Note: the PDK is modified. The flow below ran on IHP SG13G2 with a modified .lib file, in which the cells' delays, pin capacitances and power were randomly rescaled. The results are therefore not those of the original IHP SG13G2. The other PDK files (.lef, .gds, wire RC) are unchanged.

### src/rtl/fetch_sequencer.sv
// Fetch-side sequencer: drives ProgramCounter load, instruction-memory
// requests, IF/ID valid/flush, and counts accepted fetches.
module fetch_sequencer #(
   parameter logic [31:0] RESET_VECTOR = 32'h0000_0000,
   parameter int unsigned CNT_W        = 16
) (
   input  logic             clk,
   input  logic             reset,
   input  logic [31:0]      pc_out,
   input  logic             stall,
   input  logic             redirect_valid,
   input  logic [31:0]      redirect_pc,
   input  logic             imem_ready,
   output logic             imem_req,
   output logic [31:0]      imem_addr,
   output logic [31:0]      next_pc,
   output logic             PCWrite,
   output logic             if_valid,
   output logic             if_flush,
   output logic [CNT_W-1:0] fetch_count
);

   typedef enum logic [1:0] {
      ST_BOOT  = 2'd0,
      ST_FETCH = 2'd1,
      ST_DRAIN = 2'd2
   } state_t;

   state_t            state_q, state_d;
   logic [CNT_W-1:0]  fetch_count_q, fetch_count_d;
   logic [31:0]       redirect_tgt;

   // Redirect targets are always word aligned.
   assign redirect_tgt = {redirect_pc[31:2], 2'b00};
   assign imem_addr    = pc_out;
   assign fetch_count  = fetch_count_q;

   // State and accepted-fetch counter registers.
   always_ff @(posedge clk or negedge reset) begin
      if (!reset) begin
         state_q       <= ST_BOOT;
         fetch_count_q <= '0;
      end else begin
         state_q       <= state_d;
         fetch_count_q <= fetch_count_d;
      end
   end

   // Next-state and Mealy outputs; reset overrides outputs asynchronously.
   always_comb begin
      state_d       = state_q;
      fetch_count_d = fetch_count_q;
      imem_req      = 1'b0;
      PCWrite       = 1'b0;
      next_pc       = pc_out;
      if_valid      = 1'b0;
      if_flush      = 1'b0;

      case (state_q)
         ST_BOOT: begin
            PCWrite = 1'b1;
            next_pc = RESET_VECTOR;
            state_d = ST_FETCH;
         end
         ST_FETCH: begin
            imem_req = 1'b1;
            if (redirect_valid) begin
               // In-flight request is abandoned; its data is dropped in DRAIN.
               PCWrite  = 1'b1;
               next_pc  = redirect_tgt;
               if_flush = 1'b1;
               state_d  = ST_DRAIN;
            end else if (imem_ready && !stall) begin
               PCWrite       = 1'b1;
               next_pc       = pc_out + 32'd4;
               if_valid      = 1'b1;
               fetch_count_d = fetch_count_q + CNT_W'(1);
            end
         end
         ST_DRAIN: begin
            if (redirect_valid) begin
               PCWrite  = 1'b1;
               next_pc  = redirect_tgt;
               if_flush = 1'b1;
            end else begin
               state_d = ST_FETCH;
            end
         end
         default: begin
            state_d = ST_BOOT;
         end
      endcase

      if (!reset) begin
         imem_req = 1'b0;
         PCWrite  = 1'b0;
         next_pc  = RESET_VECTOR;
         if_valid = 1'b0;
         if_flush = 1'b0;
      end
   end

endmodule

### config.mk
export PLATFORM = ihp-sg13g2
export DESIGN_NAME = fetch_sequencer
export DESIGN_NICKNAME = d
export VERILOG_FILES = /design/src/rtl/fetch_sequencer.sv
export SDC_FILE = /design/constraint.sdc
export NUM_CORES = 1
export LEC_CHECK = 0
export BUFFER_PORTS_ARGS = -buffer_cell sg13g2_buf_2
export CAP_MARGIN = 40
export CORE_MARGIN = 30
export CORE_UTILIZATION = 47
export CTS_BUF_LIST = sg13g2_buf_8 sg13g2_buf_16
export DETAILED_ROUTE_END_ITERATION = 7
export GPL_TIMING_DRIVEN = 0
export LIB_FILES = /design/modified/sg13g2_stdcell_typ_1p20V_25C.lib
export PLACE_DENSITY = 0.83
export RECOVER_POWER = 25
export SYNTH_ARGS = -nofsm -noshare
export SYNTH_HDL_FRONTEND = slang
export SYNTH_SLANG_ARGS = --single-unit
### constraint.sdc
create_clock -name clk -period 1 [get_ports clk]
set_input_delay 0.05 -clock clk [delete_from_list [all_inputs] [get_ports clk]]
set_output_delay 0.05 -clock clk [all_outputs]
set_load 0.005 [all_outputs]
### ihp-sg13g2_excerpts/config.mk
# Some lines of ihp-sg13g2/config.mk
# A value set with ?= is a default, which the design's own settings replace.
export DONT_USE_CELLS += \
sg13g2_lgcp_1 \
sg13g2_sighold \
sg13g2_slgcp_1 \
sg13g2_dfrbp_2
export CORE_MARGIN ?= 17.5
export PLACE_DENSITY ?= 0.65
export MIN_ROUTING_LAYER    ?= Metal2
export MAX_ROUTING_LAYER    ?= Metal5
### ihp-sg13g2_excerpts/tech.lef
# Some lines of ihp-sg13g2/lef/sg13g2_tech.lef
LAYER Metal1
  TYPE ROUTING ;
  DIRECTION HORIZONTAL ;
  PITCH 0.42 ;
  WIDTH 0.16 ;
END Metal1
LAYER Metal2
  TYPE ROUTING ;
  DIRECTION VERTICAL ;
  PITCH 0.48 ;
  WIDTH 0.20 ;
END Metal2
LAYER Metal3
  TYPE ROUTING ;
  DIRECTION HORIZONTAL ;
  PITCH 0.42 ;
  WIDTH 0.20 ;
END Metal3
LAYER Metal4
  TYPE ROUTING ;
  DIRECTION VERTICAL ;
  PITCH 0.48 ;
  WIDTH 0.20 ;
END Metal4
LAYER Metal5
  TYPE ROUTING ;
  DIRECTION HORIZONTAL ;
  PITCH 0.42 ;
  WIDTH 0.20 ;
END Metal5
# Some lines of ihp-sg13g2/lef/sg13g2_stdcell.lef
SITE CoreSite
  CLASS CORE ;
  SIZE 0.48 BY 3.78 ;
END CoreSite
### ihp-sg13g2_excerpts/setRC.tcl
# Some lines of ihp-sg13g2/setRC.tcl
# kohm/um and pF/um, for estimates until the routed wires are extracted.
set_layer_rc -layer Metal2 -resistance 2.53519E-03 -capacitance 1.69121E-04
set_layer_rc -layer Metal3 -resistance 1.54329E-03 -capacitance 1.82832E-04
set_layer_rc -layer Metal4 -resistance 6.31424E-04 -capacitance 1.66454E-04
set_layer_rc -layer Metal5 -resistance 6.84051E-04 -capacitance 8.57431E-05
set_wire_rc -signal -resistance 2.07259E-03 -capacitance 1.73072E-04
set_wire_rc -clock -resistance 2.48603E-03 -capacitance 1.44812E-04
### ihp-sg13g2_excerpts/modified/cells.lib
/* modified .lib (not the original values) */
/* An excerpt, not the whole library; the values are the modified ones that the flow read. It holds,
   for a selection of cell families, the type with the most total area after synthesis of the first
   run. It also covers part of the worst setup path after synthesis of the first run. Some of that
   path's arcs have their delay table, with only the index points near the path's slews and loads.
   Where several tables fit an arc's edges, the slowest sets its delay; tables that set no delay on
   this path are left out. The other tables are samples, cut to their first index points. Everything
   else is left out. */
/* /design/modified/sg13g2_stdcell_typ_1p20V_25C.lib (modified) */
library (sg13g2_stdcell_typ_1p20V_25C) {
  delay_model : table_lookup;
  capacitive_load_unit (1,pf);
  leakage_power_unit : "1pW";
  time_unit : "1ns";
  voltage_unit : "1V";
  nom_voltage : 1.2;
  power_lut_template (POWER_7x7ds1) {
    variable_1 : input_transition_time;
    variable_2 : total_output_net_capacitance;
  }
  lu_table_template (TIMING_DELAY_7x7ds1) {
    variable_1 : input_net_transition;
    variable_2 : total_output_net_capacitance;
  }
  power_lut_template (passive_POWER_7x1ds1) {
    variable_1 : input_transition_time;
  }
  cell (sg13g2_a22oi_1) {
    area : 10.8486;
    cell_leakage_power : 284.673;
    pin (Y) {
      direction : "output";
      function : "!((A1*A2)+(B1*B2))";
      timing () {
        related_pin : "A1";
        timing_sense : negative_unate;
        timing_type : combinational;
        cell_rise (TIMING_DELAY_7x7ds1) {
          index_1 ("0.0186, 0.0966");
          index_2 ("0.001, 0.0234, 0.039");
          values ( \
            "0.045964, 0.157717, 0.23438", \
            "0.0697238, 0.186028, 0.263007" \
          );
        }
      }
    }
    pin (A1) {
      direction : "input";
      capacitance : 0.00332086;
    }
    pin (A2) {
      direction : "input";
      capacitance : 0.00331239;
    }
    pin (B1) {
      direction : "input";
      capacitance : 0.00325052;
    }
    pin (B2) {
      direction : "input";
      capacitance : 0.00322647;
    }
  }
  cell (sg13g2_and2_1) {
    area : 9.072;
    cell_leakage_power : 264.211;
    pin (X) {
      direction : "output";
      function : "(A*B)";
    }
    pin (A) {
      direction : "input";
      capacitance : 0.00254256;
    }
    pin (B) {
      direction : "input";
      capacitance : 0.00253612;
    }
  }
  cell (sg13g2_and4_1) {
    area : 14.5152;
    pin (X) {
      direction : "output";
      function : "(A*B*C*D)";
      timing () {
        related_pin : "D";
        timing_sense : positive_unate;
        timing_type : combinational;
        cell_rise (TIMING_DELAY_7x7ds1) {
          index_1 ("0.0966, 0.174");
          index_2 ("0.001, 0.0234");
          values ( \
            "0.103924, 0.155526", \
            "0.116651, 0.168902" \
          );
        }
      }
    }
    pin (A) {
      direction : "input";
      capacitance : 0.00236977;
    }
    pin (B) {
      direction : "input";
      capacitance : 0.00249579;
    }
    pin (C) {
      direction : "input";
      capacitance : 0.00249119;
    }
    pin (D) {
      direction : "input";
      capacitance : 0.00249915;
    }
  }
  cell (sg13g2_buf_1) {
    area : 7.2576;
    cell_leakage_power : 201.88;
    pin (X) {
      direction : "output";
      function : "A";
      internal_power () {
        related_pin : "A";
        rise_power (POWER_7x7ds1) {
          index_1 ("0.0186, 0.0966, 0.174");
          index_2 ("0.001, 0.0234");
          values ( \
            "0.00388581, 0.00416461", \
            "0.00370127, 0.00392979", \
            "0.00372711, 0.00389475" \
          );
        }
      }
    }
    pin (A) {
      direction : "input";
      capacitance : 0.00301031;
    }
  }
  cell (sg13g2_buf_4) {
    area : 14.5152;
    pin (X) {
      direction : "output";
      function : "A";
      timing () {
        related_pin : "A";
        timing_sense : positive_unate;
        timing_type : combinational;
        cell_rise (TIMING_DELAY_7x7ds1) {
          index_1 ("0.0186, 0.0966");
          index_2 ("0.001, 0.0936, 0.156");
          values ( \
            "0.0425176, 0.0878832, 0.114296", \
            "0.0675372, 0.113612, 0.139888" \
          );
        }
      }
    }
    pin (A) {
      direction : "input";
      capacitance : 0.00492386;
    }
  }
  cell (sg13g2_dfrbpq_1) {
    area : 48.9888;
    cell_leakage_power : 704.512;
    pin (Q) {
      direction : "output";
      function : "IQ";
      timing () {
        related_pin : "CLK";
        timing_sense : non_unate;
        timing_type : rising_edge;
        cell_rise (TIMING_DELAY_7x7ds1) {
          index_1 ("0.0186, 0.0966");
          index_2 ("0.001, 0.0234, 0.039");
          values ( \
            "0.104729, 0.148443, 0.177464", \
            "0.129902, 0.174, 0.2031" \
          );
        }
      }
    }
    pin (CLK) {
      direction : "input";
      capacitance : 0.00304665;
      internal_power () {
        rise_power (passive_POWER_7x1ds1) {
          index_1 ("0.0186, 0.0966, 0.174");
          values ( \
            "0.0082851, 0.00799537, 0.00801517" \
          );
        }
      }
    }
    pin (D) {
      direction : "input";
      capacitance : 0.00156158;
    }
    pin (RESET_B) {
      direction : "input";
      capacitance : 0.00559533;
    }
    ff (IQ,IQN) {
      clear : "RESET_B'";
      clocked_on : "CLK";
      next_state : "D";
    }
  }
  cell (sg13g2_inv_1) {
    area : 5.4432;
    cell_leakage_power : 73.7137;
    pin (Y) {
      direction : "output";
      function : "!(A)";
      timing () {
        related_pin : "A";
        timing_sense : negative_unate;
        timing_type : combinational;
        cell_rise (TIMING_DELAY_7x7ds1) {
          index_1 ("0.0186, 0.0966");
          index_2 ("0.001, 0.0234, 0.039");
          values ( \
            "0.0176856, 0.0730113, 0.110198", \
            "0.0342567, 0.109546, 0.148214" \
          );
        }
      }
    }
    pin (A) {
      direction : "input";
      capacitance : 0.00318287;
    }
  }
  cell (sg13g2_mux2_1) {
    area : 18.144;
    cell_leakage_power : 529.629;
    pin (X) {
      direction : "output";
      function : "(!S*A0)+(S*A1)";
      timing () {
        related_pin : "A0";
        timing_sense : positive_unate;
        timing_type : combinational;
        cell_rise (TIMING_DELAY_7x7ds1) {
          index_1 ("0.0186, 0.0966");
          index_2 ("0.001, 0.0234, 0.039");
          values ( \
            "0.049768, 0.0942547, 0.122218", \
            "0.0721395, 0.116836, 0.14486" \
          );
        }
      }
    }
    pin (A0) {
      direction : "input";
      capacitance : 0.00244688;
    }
    pin (A1) {
      direction : "input";
      capacitance : 0.00253846;
    }
    pin (S) {
      direction : "input";
      capacitance : 0.00444427;
    }
  }
  cell (sg13g2_nand3_1) {
    area : 9.072;
    cell_leakage_power : 182.216;
    pin (Y) {
      direction : "output";
      function : "!(A*B*C)";
    }
    pin (A) {
      direction : "input";
      capacitance : 0.00357091;
    }
    pin (B) {
      direction : "input";
      capacitance : 0.00373177;
    }
    pin (C) {
      direction : "input";
      capacitance : 0.00369417;
    }
  }
  cell (sg13g2_nand4_1) {
    area : 10.8864;
    pin (Y) {
      direction : "output";
      function : "!(A*B*C*D)";
      timing () {
        related_pin : "B";
        timing_sense : negative_unate;
        timing_type : combinational;
        cell_fall (TIMING_DELAY_7x7ds1) {
          index_1 ("0.0186, 0.0966, 0.174");
          index_2 ("0.001, 0.0234");
          values ( \
            "0.0512807, 0.179423", \
            "0.0699152, 0.202482", \
            "0.0831859, 0.224348" \
          );
        }
      }
    }
    pin (A) {
      direction : "input";
      capacitance : 0.00356008;
    }
    pin (B) {
      direction : "input";
      capacitance : 0.00373282;
    }
    pin (C) {
      direction : "input";
      capacitance : 0.00375605;
    }
    pin (D) {
      direction : "input";
      capacitance : 0.00371918;
    }
  }
  cell (sg13g2_nor2_1) {
    area : 7.2576;
    cell_leakage_power : 92.0451;
    pin (Y) {
      direction : "output";
      function : "!(A+B)";
    }
    pin (A) {
      direction : "input";
      capacitance : 0.00380085;
    }
    pin (B) {
      direction : "input";
      capacitance : 0.00364882;
    }
  }
  cell (sg13g2_nor3_1) {
    area : 9.072;
    pin (Y) {
      direction : "output";
      function : "!(A+B+C)";
      timing () {
        related_pin : "C";
        timing_sense : negative_unate;
        timing_type : combinational;
        cell_rise (TIMING_DELAY_7x7ds1) {
          index_1 ("0.0966, 0.174");
          index_2 ("0.001, 0.0234");
          values ( \
            "0.0415626, 0.148366", \
            "0.0501268, 0.164136" \
          );
        }
      }
    }
    pin (A) {
      direction : "input";
      capacitance : 0.00376372;
    }
    pin (B) {
      direction : "input";
      capacitance : 0.00377783;
    }
    pin (C) {
      direction : "input";
      capacitance : 0.00362345;
    }
  }
  cell (sg13g2_o21ai_1) {
    area : 9.072;
    cell_leakage_power : 179.829;
    pin (Y) {
      direction : "output";
      function : "!((A1+A2)*B1)";
      timing () {
        related_pin : "A1";
        timing_sense : negative_unate;
        timing_type : combinational;
        cell_rise (TIMING_DELAY_7x7ds1) {
          index_1 ("0.0186, 0.0966");
          index_2 ("0.001, 0.0234, 0.039");
          values ( \
            "0.0461206, 0.154303, 0.228379", \
            "0.0657903, 0.176662, 0.250934" \
          );
        }
      }
      internal_power () {
        related_pin : "B1";
        rise_power (POWER_7x7ds1) {
          index_1 ("0.0186, 0.0966, 0.174");
          index_2 ("0.001, 0.0234");
          values ( \
            "0.000949377, 0.00123727", \
            "0.000863401, 0.00110496", \
            "0.000946523, 0.00102387" \
          );
        }
      }
    }
    pin (A1) {
      direction : "input";
      capacitance : 0.00445045;
    }
    pin (A2) {
      direction : "input";
      capacitance : 0.00440959;
    }
    pin (B1) {
      direction : "input";
      capacitance : 0.00423671;
    }
  }
  cell (sg13g2_or4_1) {
    area : 14.5152;
    cell_leakage_power : 139.002;
    pin (X) {
      direction : "output";
      function : "(A+B+C+D)";
      timing () {
        related_pin : "A";
        timing_sense : positive_unate;
        timing_type : combinational;
        cell_rise (TIMING_DELAY_7x7ds1) {
          index_1 ("0.0186, 0.0966");
          index_2 ("0.001, 0.0234, 0.039");
          values ( \
            "0.0506625, 0.102893, 0.136032", \
            "0.0829725, 0.135089, 0.168238" \
          );
        }
      }
    }
    pin (A) {
      direction : "input";
      capacitance : 0.00266549;
    }
    pin (B) {
      direction : "input";
      capacitance : 0.00257206;
    }
    pin (C) {
      direction : "input";
      capacitance : 0.00253832;
    }
    pin (D) {
      direction : "input";
      capacitance : 0.00245376;
    }
  }
  cell (sg13g2_xor2_1) {
    area : 14.5152;
    cell_leakage_power : 378.875;
    pin (X) {
      direction : "output";
      function : "(A^B)";
      timing () {
        related_pin : "B";
        timing_sense : positive_unate;
        timing_type : combinational;
        when : "!A";
        cell_rise (TIMING_DELAY_7x7ds1) {
          index_1 ("0.0186, 0.0966");
          index_2 ("0.001, 0.0234, 0.039");
          values ( \
            "0.0479096, 0.130142, 0.187019", \
            "0.0679526, 0.151575, 0.208934" \
          );
        }
      }
    }
    pin (A) {
      direction : "input";
      capacitance : 0.00723904;
    }
    pin (B) {
      direction : "input";
      capacitance : 0.00647087;
    }
  }
}
# results with the modified .lib
; After elaboration in Yosys (flattened, before gate mapping)
; Cells that the tools add are included.
[op_classes]
add_sub_neg = 2
n_eq_ne = 4
n_mux = 20
bitwise = 1
n_reduce_logical = 6
[op_table]
columns = cell, n
row1 = 32-bit two-way mux, 4
row2 = 32-bit case mux with 3 select lines, 1
row3 = 32-bit by 3-bit adder with 32-bit output (second input constant), 1
row4 = 16-bit by 1-bit adder with 16-bit output (second input constant), 1
row5 = 1-bit two-way mux, 11
row6 = 2-bit case mux with 3 select lines, 1
row7 = 2-bit two-way mux, 2
row8 = 2-bit != test (second input constant), 2
row9 = 1-bit case mux with 3 select lines, 1
row10 = 3-bit AND reduction, 1
row11 = 2-bit by 1-bit == test with 1-bit output (second input constant), 1
row12 = 2-bit == test (second input constant), 1
row13 = 2-bit logical NOT, 1
row14 = 2-bit AND reduction, 1
row15 = 2-bit OR reduction, 1
row16 = 1-bit logical AND, 1
row17 = 1-bit logical NOT, 1
row18 = 1-bit inverter, 1
[word_totals]
register_bits = 18
in_bits = 69
wordCells = 35

; Longest topological paths before layout
; Gate-level depths: netlist of the first run.
[logic_depth]
depth_word = 6
depth_mapped = 7

; Worst setup path before layout of the first run
; No wires, ideal clock.
[synth_timing]
path_kind = register -> register
startpoint = register state_q[0]
endpoint = register fetch_count_q[7] (netlist: fetch_count[7])
setup_time_ns = 0.079
arrival_time_ns = 0.750
path_slack_ns = 0.170
path_stages_with_launch = 7
path_buffers = 1
synth_period_minus_slack_ns = 0.830
cell_sequence = dfrbpq_1 > buf_4 > nor2b_1 > nand4_1 > nor3_1 > and4_1 > xor2_1
[synth_between]
elab_chain_len = 2
[synth_rtl]
columns = item, line_no
row1 = start: declaration, 29  ; state_t state_q, state_d;
row2 = start signal: assignment, 44  ; state_q <= state_d;
row3 = 2-bit by 1-bit == test with 1-bit output, 59  ; case (state_q)
row4 = 3-bit AND reduction (no line), --
row5 = end signal: assignment, 45  ; fetch_count_q <= fetch_count_d;
row6 = end: declaration, 30  ; logic [CNT_W-1:0] fetch_count_q, fetch_count_d;
; No other way between the ends.
; A chain may end at the register's enable or synchronous reset.

; Final worst setup path of the first run
[layout_timing]
startpoint = input port pc_out[5]
endpoint = output port next_pc[31]
[layout_between]
elab_chain_len = 5
[layout_rtl]
columns = item, line_no
row1 = start: declaration, 9  ; input logic [31:0] pc_out,
row2 = 32-bit by 3-bit adder with 32-bit output, 75  ; next_pc = pc_out + 32'd4;
row3 = 32-bit two-way mux, 73  ; end else if (imem_ready && !stall) begin
row4 = 32-bit two-way mux, 67  ; if (redirect_valid) begin
row5 = 32-bit case mux with 3 select lines, 59
row6 = 32-bit two-way mux, 94  ; if (!reset) begin
row7 = end: declaration, 16  ; output logic [31:0] next_pc,
; No other way between the ends.

; The excerpt's cells in the synthesized netlist of the first run
[synth_cells_by_type]
columns = lib_cell, n, total_area_um2
row1 = dfrbpq_1, 18, 881.8
row2 = buf_1, 47, 341.1
row3 = o21ai_1, 29, 263.1
row4 = xor2_1, 16, 232.2
row5 = nor2_1, 30, 217.7
row6 = nand3_1, 23, 208.7
row7 = nand4_1, 18, 196.0
row8 = a22oi_1, 18, 195.3
row9 = and2_1, 14, 127.0
row10 = mux2_1, 7, 127.0
row11 = nor3_1, 7, 63.5
row12 = inv_1, 10, 54.4
row13 = and4_1, 2, 29.0
row14 = buf_4, 1, 14.5
row15 = or4_1, 1, 14.5
row16 = other types (14), 97, 1043.3
row17 = total, 338, 4009.1

; Slew, load and delay along the worst setup path after synthesis of the first run
; No wires, ideal clock.
[synth_path_start]
path_kind = register -> register
launch_clock_arrival_ns = 0.0000
[synth_arcs]
columns = lib_cell, pins, edges, in_slew_ns, fanout, load_pF, arc_delay_ns
row1 = dfrbpq_1, CLK -> Q, rise -> rise, 0.0000, 3, 0.0153, 0.1265
row2 = buf_4, A -> X, rise -> rise, 0.0482, 10, 0.0351, 0.0688
row3 = nor2b_1, B_N -> Y, rise -> rise, 0.0314, 4, 0.0142, 0.0806
row4 = nand4_1, B -> Y, rise -> fall, 0.0707, 3, 0.0137, 0.1381
row5 = nor3_1, C -> Y, fall -> rise, 0.1348, 6, 0.0230, 0.1542
row6 = and4_1, D -> X, rise -> rise, 0.1674, 1, 0.0066, 0.1286
row7 = xor2_1, B -> X, rise -> rise, 0.0332, 1, 0.0016, 0.0537
[synth_capture]
arrival_time_ns = 0.7504
required_time_ns = 0.9208
path_slack_ns = 0.1704

# results with the modified .lib
==> results.py, run 1 <==
metrics = {
    "synthesis": {
        "yosysTopAreaCellShare_pct": 22.0,
        "seq_area_frac_synth_pct": 22.0,
        "syn_area_um2": 4010,
        "synthTopCellsByCount": "buf_1, nor2_1, o21ai_1, nand3_1",
        "avgSynthCellArea_um2": 11.9,
        "ys_ff_latch": 18,
        "synth_ff_type": "dfrbpq_1",
        "synth_cells": 338,
        "post-synth-top-count-cell": "buf_1",
        "synth_cell_types": 29,
        "synth_fp_nets": 407,
        "synth.area.top_cells": "dfrbpq_1, buf_1, o21ai_1, xor2_1, nor2_1",
        "yosysWarningCount": 1,
        "yosys.area.top_type": "dfrbpq_1",
    },
    "timing": {
        "tightest_slew_ps": 219,
        "tns_ps": 0,
        "finalSetupViolations": 0,
        "fin_crit_ps": 945,
        "finClkSkew_ps": 1.25,
        "max_freq_mhz": 1060,
        "hold_slack_ps": 97.4,
        "maxSlewViolCount": 0,
        "hold_viol": 0,
        "relSlewSlack_pct": 91.3,
        "drv_fanout": 0,
        "fin_crit_sh_pct": 94.5,
        "rsz0062_at_grt": "false",
        "worst_slack_ps": 55.1,
    },
    "drt": {
        "drt-initial-drc-count": 242,
        "drt_first_pass_iters": 4,
        "drt_wl_total_mm": 15.3,
        "dr_total_vias": 3093,
        "wl_per_cell_um": 29.7,
        "drc": 0,
        "vias_per_cell": 6.02,
        "ant_nets": 0,
    },
    "floorplan": {
        "die_x_um": 152,
        "placementRows": 24,
        "tapCellCount": 0,
        "ios": 153,
        "die_h_um": 152,
        "core_um2": 8320,
        "dieArea_um2": 23200,
        "initial_core_util_pct": 48.2,
    },
    "placement": {
        "place_ws_ps": -205,
        "numPortBuffers": 150,
        "gp_congestion": 0.612,
        "dp_hpwl_mm": 13.0,
    },
    "global_routing": {
        "antenna_found_initial": 0,
        "grt_pass1_vias": 2953,
        "grt_max_degree": 9,
        "grt_pass1_wl_mm": 22.3,
        "grt_util_all_layers_pct": 8.48,
        "overflow": 0,
    },
    "setup_path": {
        "path_max_fanout": 8,
        "cp-end-kind": "output pin",
        "r2r_slack_ps": 90,
        "r2r_start": "state_q[1]",
        "worstSetupPathType": "in -> out",
        "slowest_stage": "nand3_1",
        "r2r_end": "fetch_count[12]",
        "crit_arrival_ps": 890,
        "start_kind": "input pin",
        "crit_required_ps": 950,
        "cpMostUsedCell": "buf_2",
        "r2r_cells": 7,
        "cpPeakStageDelay_ps": 200,
        "crit_chain": "buf_2 > nand3_1 > nor4_2 > buf_2 > nand4_1 > buf_2 > or4_1 > nand4_1 > buf_2",
    },
    "clocking": {
        "htreeDepth": 2,
        "cts_buffers": 5,
        "ctsHoldBuffers": 0,
        "clk_latency_ps": 80,
        "cts-root-buf": "buf_8",
        "clockBufferDepth": 2,
        "clock_sinks": 18,
        "clkTransAtPathRegs_ps": 20,
        "cts_tree": "done",
    },
    "pwr": {
        "p_leak_uw": 0.302,
        "irDropWorstVdd_mv": 12.0,
        "p_per_area_nw_per_um2": 568,
        "total_power_uw": 3220,
    },
    "cells_and_area": {
        "diodes": 0,
        "nets": 583,
        "seq_area_um2": 882,
        "area_delta_synth_final_pct": 41.3,
        "final_layout_size_suffix_gt1_share_pct": 30.7,
        "n_fill_cell": 454,
        "multi_input_area_um2": 2740,
    },
    "flow_run": {
        "drv_cap": 0,
    },
    "run_status": {
        "status": "finished clean",
    },
    "min_path": {
        "min_path_type": "in -> async",
    },
}
what timing repair did:
item,CTS,global route
pin swaps,2,0
endpoints found under the setup margin,21,23
setup buffers,2,0
cloned,0,0
gates resized for setup,6,10
area by class of cell:
| cell class | count | area share (%) |
|---|---|---|
| clock buffer | 5 | 2.08 |
| clock inverter | 2 | 0.192 |
| multi-input combinational | 261 | 48.3 |
| sequential | 18 | 15.6 |
| inverter | 10 | 0.961 |
| timing repair buffer | 169 | 26.4 |
| buffer | 49 | 6.47 |
flip-flops by register name, summed over array words and instances (netlist names):
register and cells:
state_q 2, fetch_count 16
how the worst max path moves through the flow:
stage / from / depth (start not counted) / slack [ps] / to
2_1_floorplan: state_q[0] / 6 / 170 / fetch_count[7]
3_3_place_gp: stall / 7 / 20 / next_pc[31]
3_5_place_dp: reset / 12 / -210 / next_pc[30]
4_1_cts: reset / 12 / 0.7 / next_pc[30]
5_1_grt: pc_out[3] / 11 / 10 / next_pc[31]
6_report: pc_out[5] / 9 / 60 / next_pc[31]
per-stage QoR:
step | util (%) | instance area (um2) | cells
2_1_floorplan | - | 4010 | 338
3_3_place_gp | 64.6 | 5370 | 488
3_5_place_dp | 66.1 | 5500 | 506
4_1_cts | 68.1 | 5660 | 515
5_1_grt | 68.1 | 5660 | 514
6_report | 68.1 | 5660 | 514
cell usage in the layout (no fill, tap or decap):
| master | instances |
|---|---|
| buf_4 | 2 |
| a221oi_1 | 7 |
| nand2b_1 | 15 |
| nand4_1 | 18 |
| nor2b_1 | 6 |
| and2_1 | 14 |
| a22oi_1 | 18 |
| nand2_1 | 18 |
| buf_2 | 146 |
| dfrbpq_1 | 18 |
| nand3_1 | 23 |
| inv_1 | 12 |
| nand3b_1 | 3 |
| a21oi_1 | 11 |
| xor2_1 | 16 |
| and4_1 | 2 |
| a21o_1 | 6 |
| o21ai_1 | 29 |
| nor3_1 | 6 |
| buf_1 | 70 |
| or2_1 | 1 |
| mux2_1 | 7 |
| nor3_2 | 2 |
| buf_8 | 5 |
| or4_1 | 1 |
| xnor2_1 | 13 |
| nor4_2 | 3 |
| nor2_1 | 30 |
| nor4_1 | 7 |
| and3_1 | 5 |
cells by family after synthesis:
| family | after synthesis | share of synthesized area [%] |
|---|---|---|
| AND/OR/NAND/NOR | 154 | 35.5 |
| AO/OA/AOI/OAI | 71 | 18.4 |
| buffers and inverters | 59 | 10.5 |
| XOR/XNOR | 29 | 10.5 |
| flip-flops | 18 | 22.0 |
| multiplexers | 7 | 3.17 |
layer usage:
metal | track usage (%) | wire length [um]
Metal2 | 21.3 | 7680
Metal3 | 13.3 | 6800
Metal4 | 0.192 | 780
Metal5 | 0 | 0
worst max-delay path, delay by kind of cell:
kind	cells	cell delay [ps]
buffers and inverters	4	280
and+or+nand+nor	5	570
power breakdown:
part | internal (uW) | total [uW] | switching, uW
Combinational | 614 | 1830 | 1220
Sequential | 842 | 918 | 76.0
Clock | 255 | 467 | 212
Power figures use the tool's default switching activity.
==> inputs of run 2 (changes only) <==
--- a/config.mk
+++ b/config.mk
@@ -11,6 +11,7 @@
 export CORE_UTILIZATION = 47
 export CTS_BUF_LIST = sg13g2_buf_8 sg13g2_buf_16
 export DETAILED_ROUTE_END_ITERATION = 7
+export GPL_ROUTABILITY_DRIVEN = 0
 export GPL_TIMING_DRIVEN = 0
 export LIB_FILES = /design/modified/sg13g2_stdcell_typ_1p20V_25C.lib
 export PLACE_DENSITY = 0.83
==> constraint.sdc (replaced) <==
create_clock -name clk -period 0.9 [get_ports clk]
set_input_delay 0.045 -clock clk [delete_from_list [all_inputs] [get_ports clk]]
set_output_delay 0.045 -clock clk [all_outputs]
set_load 0.005 [all_outputs]
# results with the modified .lib
==> results.py, run 2 (synthesis gave the netlist of run 1 again) <==
metrics = {
    "floorplan": {
        "placementRows": 24,
        "initial_core_util_pct": 48.2,
        "dieArea_um2": 23200,
        "core_um2": 8320,
        "die_h_um": 152,
        "ios": 153,
        "die_x_um": 152,
        "tapCellCount": 0,
    },
    "setup_path": {
        "worstSetupPathType": "in -> out",
        "cpPeakStageDelay_ps": 120,
        "path_max_fanout": 8,
        "cp-end-kind": "output pin",
        "crit_chain": "buf_1 > nand4_1 > buf_2 > nor4_2 > buf_4 > nand4_1 > buf_2 > or4_1 > nand4_1 > buf_2",
        "slowest_stage": "or4_1",
        "crit_arrival_ps": 820,
        "cp_top_family": "simple AND/OR/NAND/NOR gates",
        "start_kind": "input pin",
        "crit_buf_inv": 5,
        "crit_required_ps": 850,
    },
    "cells_and_area": {
        "nets": 595,
        "final_common_cell": "buf_2",
        "area_delta_synth_final_pct": 45.6,
        "seq_area_um2": 884,
        "multi_input_area_um2": 2780,
        "final_layout_size_suffix_gt1_share_pct": 33.1,
        "n_fill_cell": 440,
        "mostFrequentLayoutCells": "buf_2, buf_1, nor2_1, o21ai_1, nand3_1",
        "final_util_pct": 70.2,
        "diodes": 0,
        "largest_reg_flops": 16,
    },
    "clocking": {
        "cts_buffers": 5,
        "clkTransAtPathRegs_ps": 20,
        "clock_sinks": 18,
        "clk_latency_ps": 80,
        "htreeDepth": 2,
        "clockBufferDepth": 2,
        "ctsHoldBuffers": 0,
        "cts-root-buf": "buf_8",
        "cts_tree": "done",
    },
    "timing": {
        "max_freq_mhz": 1160,
        "hold_viol": 0,
        "fin_crit_sh_pct": 96.1,
        "relSlewSlack_pct": 93.0,
        "drv_fanout": 0,
        "worst_slack_ps": 35.4,
        "finalSetupViolations": 0,
        "tightest_slew_ps": 175,
        "hold_slack_ps": 92.5,
        "maxSlewViolCount": 0,
        "fin_crit_ps": 865,
        "finClkSkew_ps": 1.45,
    },
    "global_routing": {
        "grt_util_all_layers_pct": 8.49,
        "overflow": 0,
        "grt_max_degree": 9,
        "grt_pass1_wl_mm": 22.3,
        "antenna_found_initial": 0,
        "grt_pass1_vias": 2975,
    },
    "flow_run": {
        "drv_cap": 0,
    },
    "pwr": {
        "p_int_uw": 1950,
        "p_comb_share_pct": 57.7,
        "p_sw_uw": 1710,
        "p_leak_uw": 0.292,
        "power_frac_clock_pct": 14.3,
        "p_per_area_nw_per_um2": 627,
        "power_frac_seq_pct": 28.0,
        "p_sw_share_pct": 46.8,
        "irDropWorstVdd_mv": 14.0,
    },
    "drt": {
        "drc": 0,
        "wl_per_cell_um": 29.5,
        "drt_first_pass_iters": 4,
        "drt_wl_total_mm": 15.5,
        "dr_total_vias": 3179,
        "drt-initial-drc-count": 239,
        "vias_per_cell": 6.04,
        "ant_nets": 0,
    },
    "placement": {
        "numPortBuffers": 150,
        "dp_hpwl_mm": 13.0,
        "place_ws_ps": -295,
    },
    "min_path": {
        "min_path_type": "in -> async",
    },
    "run_status": {
        "status": "finished clean",
    },
}
[run 2: metrics by stage]
| step | power, uW | std cells | setup TNS (ps) | area [um2] |
|---|---|---|---|---|
| floorplan | 2050 | 338 | 0 | 4010 |
| global placement | 2870 | 488 | -752 | 5370 |
| detailed placement | 3010 | 506 | -5020 | 5500 |
| CTS | 3570 | 513 | 0 | 5700 |
| global route | 3900 | 526 | -47.6 | 5840 |
| finish | 3660 | 526 | 0 | 5840 |
[run 2: layer usage]
metal | global-route usage (%) | vias to the layer above | wire, um
Metal1 | - | 1564 | -
Metal2 | 21.2 | 1468 | 7740
Metal3 | 13.4 | 147 | 6940
Metal4 | 0.365 | 0 | 848
Metal5 | 0 | - | 0
[run 2: timing repair]
item | CTS | global route
gates cloned | 0 | 0
pin swaps | 4 | 12
setup buffers | 3 | 14
endpoints found under the hold margin | 0 | 0
resized for setup | 18 | 16
setup endpoints to repair | 41 | 30
[run 2: worst paths after layout]
check                             endpoint            from  cells past startpoint  slack [ps]
setup reg to reg           fetch_count[12]      state_q[1]                      8          70
setup / recovery               next_pc[31]      pc_out[10]                     10          40
hold reg to reg             fetch_count[7]  fetch_count[7]                      1         190
min in group clk            fetch_count[1]  redirect_valid                      4         160
hold / removal              fetch_count[8]           reset                      1          90
max in group asynchronous       state_q[1]           reset                      2         630
[run 2: power by group through the flow]
| stage | Sequential, uW | Combinational (uW) | Clock, uW |
|---|---|---|---|
| after global routing | 1040 | 2310 | 555 |
| after CTS | 1020 | 2020 | 526 |
| after detailed placement | 1030 | 1980 | 0 |
| after global placement | 1010 | 1860 | 0 |
| final | 1030 | 2110 | 523 |
| after floorplan | 1010 | 1050 | 0 |
[run 2: area by class of cell]
| class | instances | area share [%] |
|---|---|---|
| Multi-Input combinational cell | 261 | 47.6 |
| Timing Repair Buffer | 184 | 28.2 |
| Sequential cell | 18 | 15.1 |
| Buffer | 46 | 5.94 |
| Clock buffer | 5 | 2.02 |
| Inverter | 10 | 0.995 |
| Clock inverter | 2 | 0.187 |
[run 2: worst reg2reg max path: stages, from the launching register on]
cell	delay (ps)
dfrbpq_1	130
buf_2	60
buf_2	70
nor2b_2	50
nand4_1	90
buf_2	70
nor3_1	120
nand3_1	100
xnor2_1	60
==> inputs of run 3 (changes only) <==
--- a/config.mk
+++ b/config.mk
@@ -7,6 +7,7 @@
 export LEC_CHECK = 0
 export BUFFER_PORTS_ARGS = -buffer_cell sg13g2_buf_2
 export CAP_MARGIN = 40
+export CORE_ASPECT_RATIO = 0.75
 export CORE_MARGIN = 30
 export CORE_UTILIZATION = 47
 export CTS_BUF_LIST = sg13g2_buf_8 sg13g2_buf_16
# results with the modified .lib
==> results.py, run 3 (synthesis gave the netlist of run 1 again) <==
metrics = {
    "clocking": {
        "clock_sinks": 18,
        "ctsHoldBuffers": 0,
        "clkTransAtPathRegs_ps": 20,
        "clk_latency_ps": 80,
        "cts_buffers": 5,
        "cts_tree": "done",
        "cts-root-buf": "buf_8",
        "htreeDepth": 2,
        "clockBufferDepth": 2,
    },
    "setup_path": {
        "cp-end-kind": "output pin",
        "crit_required_ps": 850,
        "r2r_slack_ps": 50,
        "r2r_cells": 8,
        "r2r_start": "state_q[0]",
        "r2r_end": "fetch_count[7]",
        "worstSetupPathType": "reg -> out",
        "start_kind": "register",
        "path_max_fanout": 8,
        "crit_start": "state_q[0]",
        "crit_arrival_ps": 820,
    },
    "timing": {
        "fin_crit_sh_pct": 95.8,
        "drv_fanout": 0,
        "relSlewSlack_pct": 93.0,
        "maxSlewViolCount": 0,
        "finalSetupViolations": 0,
        "hold_viol": 0,
        "rsz0062_at_grt": "false",
        "finClkSkew_ps": 0.786,
        "fin_crit_ps": 862,
        "max_freq_mhz": 1160,
        "tightest_slew_ps": 175,
    },
    "floorplan": {
        "tapCellCount": 0,
        "ios": 153,
        "dieArea_um2": 23300,
        "die_h_um": 140,
        "die_x_um": 167,
        "initial_core_util_pct": 47.6,
        "placementRows": 21,
        "core_um2": 8420,
    },
    "drt": {
        "dr_total_vias": 3231,
        "wirelength_metal2_mm": 8.16,
        "drt_wl_total_mm": 16.2,
        "drt_first_pass_iters": 4,
        "ant_nets": 0,
        "wl_per_cell_um": 30.7,
        "metal3_length_mm": 7.18,
        "wl_metal4_um": 866,
        "drt-initial-drc-count": 356,
        "vias_per_cell": 6.12,
        "drc": 0,
    },
    "global_routing": {
        "grt_pass1_vias": 3053,
        "grt_pass1_wl_mm": 22.8,
        "grt_util_all_layers_pct": 8.74,
        "grt_max_degree": 9,
        "overflow": 0,
        "antenna_found_initial": 0,
    },
    "pwr": {
        "p_per_area_nw_per_um2": 634,
        "irDropWorstVdd_mv": 8.91,
        "p_leak_uw": 0.290,
    },
    "cells_and_area": {
        "mostFrequentLayoutCells": "buf_2, buf_1, nor2_1, o21ai_1, nand3_1",
        "area_delta_synth_final_pct": 46.1,
        "final_layout_size_suffix_gt1_share_pct": 33.3,
        "seq_area_um2": 884,
        "fin_area_um2": 5860,
        "final_common_cell": "buf_2",
        "final_util_pct": 69.6,
        "nets": 597,
        "multi_input_area_um2": 2770,
        "n_fill_cell": 485,
        "largest_reg_flops": 16,
        "diodes": 0,
    },
    "flow_run": {
        "drv_cap": 0,
    },
    "placement": {
        "numPortBuffers": 150,
        "dp_hpwl_mm": 13.7,
        "placed_area_um2": 5500,
    },
    "run_status": {
        "status": "finished clean",
    },
    "min_path": {
        "min_path_type": "in -> async",
    },
}
[run 3: changes by cell type in the layout (fill, tap and decap cells not counted)]
cell / previous run / this run
buf_1: 77 / 75
buf_2: 145 / 147
buf_4: 8 / 10
inv_1: 10 / 11
inv_2: 2 / 1
nand2_1: 17 / 16
nand2_2: 1 / 2
nor2b_1: 5 / 6
nor2b_2: 1 / 0
nor4_1: 5 / 6
nor4_2: 5 / 4
[run 3: worst max path at each step]
stage                     slack, ps  cells past startpoint             end
after floorplan                  70                      6  fetch_count[7]
after global placement          -70                      7     next_pc[31]
after detailed placement       -260                     12     next_pc[27]
after CTS                         2                      9     next_pc[11]
after global routing            0.7                     10     next_pc[31]
final                            40                      9     next_pc[11]
[run 3: cell type report]
| type | instances | share of cell area [%] |
|---|---|---|
| Multi-Input combinational cell | 261 | 47.2 |
| Sequential cell | 18 | 15.1 |
| Buffer | 46 | 5.89 |
| Clock inverter | 2 | 0.186 |
| Inverter | 10 | 0.960 |
| Timing Repair Buffer | 186 | 28.7 |
| Clock buffer | 5 | 2.01 |
[run 3: metrics by stage]
step	cells	setup TNS, ps	hold WS [ps]	total power, uW	worst slack [ps]
CTS	520	0	89.4	3620	2.46
detailed placement	506	-4440	186	3020	-259
finish	528	0	93.6	3710	38.1
global placement	488	-682	179	2870	-66.8
floorplan	338	0	110	2050	70.4
global route	528	0	92.1	3940	0.749
[run 3: critical path: stages (launching register included)]
cell	delay [ps]
dfrbpq_2	130
buf_4	60
buf_4	60
nor2b_1	80
nand2_2	70
buf_4	70
nor4_1	80
a221oi_1	50
a21oi_1	80
buf_2	60
[run 3: per-layer routing]
layer	global-route usage, %	vias to the layer above	share of wire, %
Metal3	14.0	160	44
Metal5	0	-	0.13
Metal2	21.9	1499	50
Metal4	0.0386	3	5.3
Metal1	-	1569	-
[run 3: timing repair]
item,4_1_cts,5_1_grt
setup buffers,10,9
pin swaps,4,8
endpoints found under the setup margin,41,22
resized for setup,20,11
[run 3: power by group]
part / total [uW] / internal (uW) / switching [uW]
clock network: 531 / 284 / 247
logic: 2160 / 733 / 1430
registers: 1020 / 939 / 77.4
